<file path="config.mk">
export PLATFORM = ihp-sg13g2
export DESIGN_NAME = branch_predict_resolve
export DESIGN_NICKNAME = d
export VERILOG_FILES = /design/src/rtl/branch_pkg.sv /design/src/rtl/bht_sat_table.sv /design/src/rtl/branch_predict_resolve.sv
export SDC_FILE = /design/constraint.sdc
export NUM_CORES = 1
export LEC_CHECK = 0
export BUFFER_PORTS_ARGS = -buffer_cell sg13g2_buf_2
export CAP_MARGIN = 30
export CORE_UTILIZATION = 58
export CTS_CLUSTER_DIAMETER = 80
export DETAILED_ROUTE_END_ITERATION = 16
export PLACE_DENSITY = 0.83
export SYNTH_ARGS = -nofsm -noshare
export SYNTH_HDL_FRONTEND = slang
export SYNTH_HIERARCHICAL = 1
export SYNTH_SLANG_ARGS = --single-unit
</file>
<file path="constraint.sdc">
create_clock -name clk -period 2.9 [get_ports clk]
set_clock_uncertainty 0.2 [all_clocks]
set_input_delay 0.58 -clock clk [delete_from_list [all_inputs] [get_ports clk]]
set_output_delay 0.58 -clock clk [all_outputs]
set_load 0.02 [all_outputs]
</file>
<file path="src/rtl/branch_pkg.sv">
// Shared definitions for the branch resolve / prediction slice.
//   - RISC-V opcode[6:2] values for conditional branches, JAL and JALR
//   - funct3 codes for the six branch conditions
//   - 2-bit saturating counter type with increment/decrement helpers
//   - squash FSM state encoding
package branch_pkg;

  localparam logic [4:0] OP_BRANCH = 5'b11000;
  localparam logic [4:0] OP_JAL    = 5'b11011;
  localparam logic [4:0] OP_JALR   = 5'b11001;

  localparam logic [2:0] F3_BEQ  = 3'b000;
  localparam logic [2:0] F3_BNE  = 3'b001;
  localparam logic [2:0] F3_BLT  = 3'b100;
  localparam logic [2:0] F3_BGE  = 3'b101;
  localparam logic [2:0] F3_BLTU = 3'b110;
  localparam logic [2:0] F3_BGEU = 3'b111;

  typedef logic [1:0] ctr_t;

  typedef enum logic {
    ST_RUN    = 1'b0,
    ST_SQUASH = 1'b1
  } fsm_state_t;

  function automatic ctr_t sat_inc(input ctr_t c);
    return (c == 2'b11) ? c : c + 2'b01;
  endfunction

  function automatic ctr_t sat_dec(input ctr_t c);
    return (c == 2'b00) ? c : c - 2'b01;
  endfunction

endpackage

</file>
<file path="src/rtl/bht_sat_table.sv">
// Branch history table of 2-bit saturating counters.
// Ports:
//   clk, rst_n         clock, synchronous active-low reset (all entries <- INIT)
//   rd_idx / rd_ctr    combinational read port (old value on same-cycle write)
//   wr_en, wr_idx,     write port: counter at wr_idx saturating-increments when
//   wr_taken           wr_taken is 1, otherwise saturating-decrements
module bht_sat_table
  import branch_pkg::*;
#(
  parameter int   DEPTH = 64,
  parameter ctr_t INIT  = 2'b01,
  parameter int   IDX_W = $clog2(DEPTH)
) (
  input  logic             clk,
  input  logic             rst_n,
  input  logic [IDX_W-1:0] rd_idx,
  output ctr_t             rd_ctr,
  input  logic             wr_en,
  input  logic [IDX_W-1:0] wr_idx,
  input  logic             wr_taken
);

  ctr_t table_q [DEPTH];

  assign rd_ctr = table_q[rd_idx];

  always_ff @(posedge clk) begin
    if (!rst_n) begin
      for (int i = 0; i < DEPTH; i++) table_q[i] <= INIT;
    end else if (wr_en) begin
      table_q[wr_idx] <= wr_taken ? sat_inc(table_q[wr_idx]) : sat_dec(table_q[wr_idx]);
    end
  end

endmodule

</file>
<file path="src/rtl/branch_predict_resolve.sv">
// Branch prediction + EX-stage resolution with registered redirect and
// post-redirect squash window.
// Ports:
//   clk, rst_n            clock, synchronous active-low reset
//   f_pc / f_pred_taken   fetch-side BHT lookup (combinational)
//   e_valid, e_inst,      EX slot: instruction, PC, operands, carried
//   e_pc, e_rs1, e_rs2,   prediction and computed taken target
//   e_pred_taken, e_target
//   redirect, redirect_pc registered flush pulse and refetch address
//   stat_branches,        (only with BRANCH_STATS_EN) counts of active
//   stat_mispredicts      control instructions and mispredicts
// Build option: define BRANCH_STATS_EN to add the statistics counters.
//
// state     | meaning
// ST_RUN    | normal resolve; mispredict raises redirect and enters ST_SQUASH
// ST_SQUASH | wrong-path EX slots ignored; down-counter exits at count 1
module branch_predict_resolve
  import branch_pkg::*;
#(
  parameter int   XLEN          = 32,
  parameter int   BHT_ENTRIES   = 64,
  parameter ctr_t CTR_INIT      = 2'b01,
  parameter int   SQUASH_CYCLES = 1
) (
  input  logic            clk,
  input  logic            rst_n,
  input  logic [XLEN-1:0] f_pc,
  output logic            f_pred_taken,
  input  logic            e_valid,
  input  logic [31:0]     e_inst,
  input  logic [XLEN-1:0] e_pc,
  input  logic [XLEN-1:0] e_rs1,
  input  logic [XLEN-1:0] e_rs2,
  input  logic            e_pred_taken,
  input  logic [XLEN-1:0] e_target,
  output logic            redirect,
  output logic [XLEN-1:0] redirect_pc
`ifdef BRANCH_STATS_EN
  ,
  output logic [31:0]     stat_branches,
  output logic [31:0]     stat_mispredicts
`endif
);

  localparam int IDX_W = $clog2(BHT_ENTRIES);
  localparam int SQ_W  = $clog2(SQUASH_CYCLES + 1);

  logic [4:0] opcode;
  logic [2:0] funct3;
  logic       eq, slt, ult;
  logic       ctl, is_br, taken;
  logic       active, mispredict;
  ctr_t       rd_ctr;
  fsm_state_t state;
  logic [SQ_W-1:0] sq_cnt;

  assign opcode = e_inst[6:2];
  assign funct3 = e_inst[14:12];

  assign eq  = (e_rs1 == e_rs2);
  assign slt = ($signed(e_rs1) < $signed(e_rs2));
  assign ult = (e_rs1 < e_rs2);

  // Everything outside opcode/funct3 (including bit 30) plays no part here.
  logic unused_bits;
  assign unused_bits = ^{e_inst[31:15], e_inst[11:7], e_inst[1:0],
                         f_pc[XLEN-1:IDX_W+2], f_pc[1:0], rd_ctr[0]};

  always_comb begin
    ctl   = 1'b0;
    is_br = 1'b0;
    taken = 1'b0;
    case (opcode)
      OP_BRANCH: begin
        is_br = 1'b1;
        ctl   = 1'b1;
        case (funct3)
          F3_BEQ:  taken = eq;
          F3_BNE:  taken = !eq;
          F3_BLT:  taken = slt;
          F3_BGE:  taken = !slt;
          F3_BLTU: taken = ult;
          F3_BGEU: taken = !ult;
          default: begin
            is_br = 1'b0;
            ctl   = 1'b0;
          end
        endcase
      end
      OP_JAL: begin
        ctl   = 1'b1;
        taken = 1'b1;
      end
      OP_JALR: begin
        ctl   = (funct3 == 3'b000);
        taken = ctl;
      end
      default: ;
    endcase
  end

  assign active     = e_valid && ctl && (state == ST_RUN);
  assign mispredict = active && (taken != e_pred_taken);

  bht_sat_table #(
    .DEPTH (BHT_ENTRIES),
    .INIT  (CTR_INIT),
    .IDX_W (IDX_W)
  ) u_bht (
    .clk      (clk),
    .rst_n    (rst_n),
    .rd_idx   (f_pc[IDX_W+1:2]),
    .rd_ctr   (rd_ctr),
    .wr_en    (active && is_br),
    .wr_idx   (e_pc[IDX_W+1:2]),
    .wr_taken (taken)
  );

  assign f_pred_taken = rd_ctr[1];

  always_ff @(posedge clk) begin
    if (!rst_n) begin
      state       <= ST_RUN;
      sq_cnt      <= '0;
      redirect    <= 1'b0;
      redirect_pc <= '0;
    end else begin
      redirect <= 1'b0;
      case (state)
        ST_RUN: begin
          if (mispredict) begin
            redirect    <= 1'b1;
            redirect_pc <= taken ? e_target : e_pc + XLEN'(4);
            state       <= ST_SQUASH;
            sq_cnt      <= SQ_W'(SQUASH_CYCLES);
          end
        end
        ST_SQUASH: begin
          if (sq_cnt == SQ_W'(1)) begin
            state  <= ST_RUN;
            sq_cnt <= '0;
          end else begin
            sq_cnt <= sq_cnt - SQ_W'(1);
          end
        end
        default: begin
          state  <= ST_RUN;
          sq_cnt <= '0;
        end
      endcase
    end
  end

`ifdef BRANCH_STATS_EN
  always_ff @(posedge clk) begin
    if (!rst_n) begin
      stat_branches    <= '0;
      stat_mispredicts <= '0;
    end else begin
      if (active)     stat_branches    <= stat_branches + 32'd1;
      if (mispredict) stat_mispredicts <= stat_mispredicts + 32'd1;
    end
  end
`else
  // Statistics counters are not built.
`endif

endmodule

</file>
==> impl_results.md <==
* Post-layout min period at 2.699 ns
* Stages on the worst setup path at 17
* Status: finished with violations
* CORE AREA at 35,210 µm²
* Die Wd at 225.4 µm
* Max-fanout violation count at 1
* Detailed router's first-iteration violation count at 833
* Setup Buffers After CTS at 0
* CP max FO at 8
* Fin area at 25,780 µm²
* Clock latency on the worst-skew pair at 0.38 ns
* Share of cells above drive strength 1 at 0.1644
* Starting Density at 0.5971
* R2r endpoint: u_bht/table_q[20][0]$_SDFFCE_PN1P_
* R2R setup slack at 0.90 ns
* Tcrit/Tclk final at 0.9308
* CP Data Required Time at 2.94 ns
* Die Ht at 225.4 µm
* Routed length per instance at 27.97 µm
* Area Growth Syn to Fin at 22.64%
* Crit path DAT at 2.74 ns
* Failing checks: fanout limit
* CP Launch Type: input port
* Power share of the clock group at 0.410
* Internal power at 4.814 mW
* Peak supply drop at 8529 µV
* Vias in the first global route at 10,760
* Via count at 11,210
* Hold path cells at 2
* Filler cells at 1,537
* Sw Pwr at 1.050 mW
* Maximum clock path buffer count at 3
* Row cnt at 49
* CP endpoint kind: register
* Ports at 230
* ANT nets after route at 0
* Non-Filler Instances at 1,764
* Clock H-tree levels at 5
* Slew headroom at 0.8703
* Final Worst Setup Slack at 0.2006 ns
* Largest net degree at the start of global routing at 17
* Clock-pin slew on the worst setup and hold paths at 0.03 ns
* Least-Margin Pin Slew at 0.3253 ns
* CTS tree: done
* Area occupied by multi-input gates at 11,290 µm²
* First-pass GRT wire length at 75,130 µm
* Power per cell area at 227.5 nW/µm²
* Post-DP HPWL at 37,820 µm
* CTS Sinks at 163
* Slowest CP cell: nand4_1
* PortBufs at 179
* R2r worst-path depth at 9
* Sequential share of power at 0.499
* Fin. Hold Viols at 0
* Leakage Power at 774.1 nW
* Maxcap violations at 0
* RSZ-0062 raised after global routing: false
* Min-delay src: redirect_pc[12]$_SDFFE_PN0P_
* RePlAce Congestion at 0.5250
* CTS Hold Buffers Added at 0
* Combinational Power Share at 0.091
* Tap cells at 0
* Placed instance count at 1,712
* Avg Cell Area, Syn at 16.44 µm²
* FMAX at 370.4 MHz
* Hold WC Path Type: register to register
* FF/Latch Area at 7985 µm²
* Post-layout utilization of the core at 0.7323
* Post-layout power at 5.865 mW
* GRT overflow at 0
* Diode count at 0
* DRC viols at 0
* Crit-path cells: buf_2 > xor2_1 > nor4_2 > nand4_1 > buf_1 > nor4_1 > xnor2_1 > o21ai_1 > a21o_1 > nor4_2 > buf_2 > inv_4 > nor3_1 > a21oi_2 > buf_4 > buf_4 > mux2_1
* Pre-CTS WS at -0.2355 ns
* Synthesized cell area at 21,020 µm²
* Pins over their slew limit at 0
* Endpoints failing setup at 0
* CP delay by family, top: simple AND/OR/NAND/NOR gates
* Total wire length at 49,340 µm
* Root Buffer: buf_8
* Total die area at 50,800 µm²
* Synth Warn # at 4
* Largest stage delay, worst path at 0.21 ns
* Critical register-to-register path startpoint: u_bht/table_q[29][1]$_SDFFCE_PN0P_
* Layout Nets at 1,959
* Hold endpoint: redirect_pc[12]$_SDFFE_PN0P_
* Gr usage total at 0.1259
* Gate count of the mapped netlist at 1,279
* DRT Pass-1 Iters at 5
* Placed Area at 24,260 µm²
* WP buf/inv at 6
* TritonCTS Buffers at 49
* Worst Path Class, Setup: input port to register
* Net Sw Frac at 0.1790
* Initial antenna violation count at 0
* Routed vias/inst at 6.353
==> per-stage QoR <==
| step | hold WS (ns) | TNS [ns] |
|---|---|---|
| after floorplan | 0.09998 | 0 |
| after global placement | 0.08820 | -11.51 |
| after detailed placement | 0.09010 | -17.77 |
| after CTS | 0.09918 | 0 |
| after global routing | 0.1174 | 0 |
| final | 0.1012 | 0 |
==> placed cells by master (no fill, tap or decap), types with 25 or more instances in the layout <==
cell type	instances
a21oi_1	84
nand2b_1	37
buf_8	56
inv_1	52
buf_2	195
nor2_1	103
mux4_1	41
and2_1	93
a22oi_1	96
mux2_1	95
nor2b_1	44
buf_1	143
xor2_1	31
o21ai_1	57
nand2_1	97
tiehi	163
nand3_1	29
nand4_1	25
dfrbpq_1	163
==> per-layer routing <==
metal / up-vias / GRT usage / routed length, µm
Metal4: 15 / 0.006787 / 3084
Metal5: - / 0 / 180
Metal3: 530 / 0.1887 / 20900
Metal1: 5533 / - / -
Metal2: 5128 / 0.3230 / 25170
==> worst register-to-register path: stages (launching register included) <==
cell	delay [ns]
dfrbpq_1	0.19
mux4_1	0.20
mux2_1	0.15
a22oi_1	0.14
nand4_1	0.17
or2_1	0.17
o21ai_1	0.21
buf_2	0.22
buf_1	0.12
a22oi_1	0.07
==> worst max-delay path by stage <==
stage | slack [ns] | to | startpoint
floorplan | 0.25 | u_bht/table_q[10][1]$_SDFFCE_PN0P_ | e_rs2[29]
global placement | -0.14 | u_bht/table_q[57][1]$_SDFFCE_PN0P_ | e_rs2[27]
detailed placement | -0.24 | u_bht/table_q[57][1]$_SDFFCE_PN0P_ | e_rs2[27]
CTS | 0.13 | u_bht/table_q[57][1]$_SDFFCE_PN0P_ | e_rs2[27]
global route | 0.02 | u_bht/table_q[57][1]$_SDFFCE_PN0P_ | e_rs2[27]
finish | 0.20 | u_bht/table_q[57][1]$_SDFFCE_PN0P_ | e_rs2[27]
==> cell type report <==
type | count | share of cell area
Multi-Input combinational cell | 961 | 0.4377
Clock buffer | 49 | 0.05834
Sequential cell | 163 | 0.3097
Inverter | 53 | 0.01161
Tie cell | 163 | 0.04588
Clock inverter | 3 | 0.0006334
Timing Repair Buffer | 372 | 0.1361
==> registers in the layout (all words and copies together) (netlist names) <==
register	cells
u_bht/table_q	128
redirect_pc	32
state	1
sq_cnt	1
redirect	1
==> power groups by stage <==
stage | combinational (mW) | sequential (mW) | clock [mW]
floorplan | 0.335 | 2.95 | 0
finish | 0.535 | 2.93 | 2.40
detailed placement | 0.514 | 2.95 | 0
CTS | 0.520 | 2.93 | 2.41
global route | 0.574 | 2.92 | 2.52
global placement | 0.502 | 2.95 | 0
==> what timing repair did <==
| action | in CTS | in global routing |
|---|---|---|
| endpoints found under the hold margin | 0 | 0 |
| endpoints found under the setup margin | 0 | 9 |
| gates resized for setup | 0 | 1 |
No activity file was read; power rests on OpenSTA's default activity.
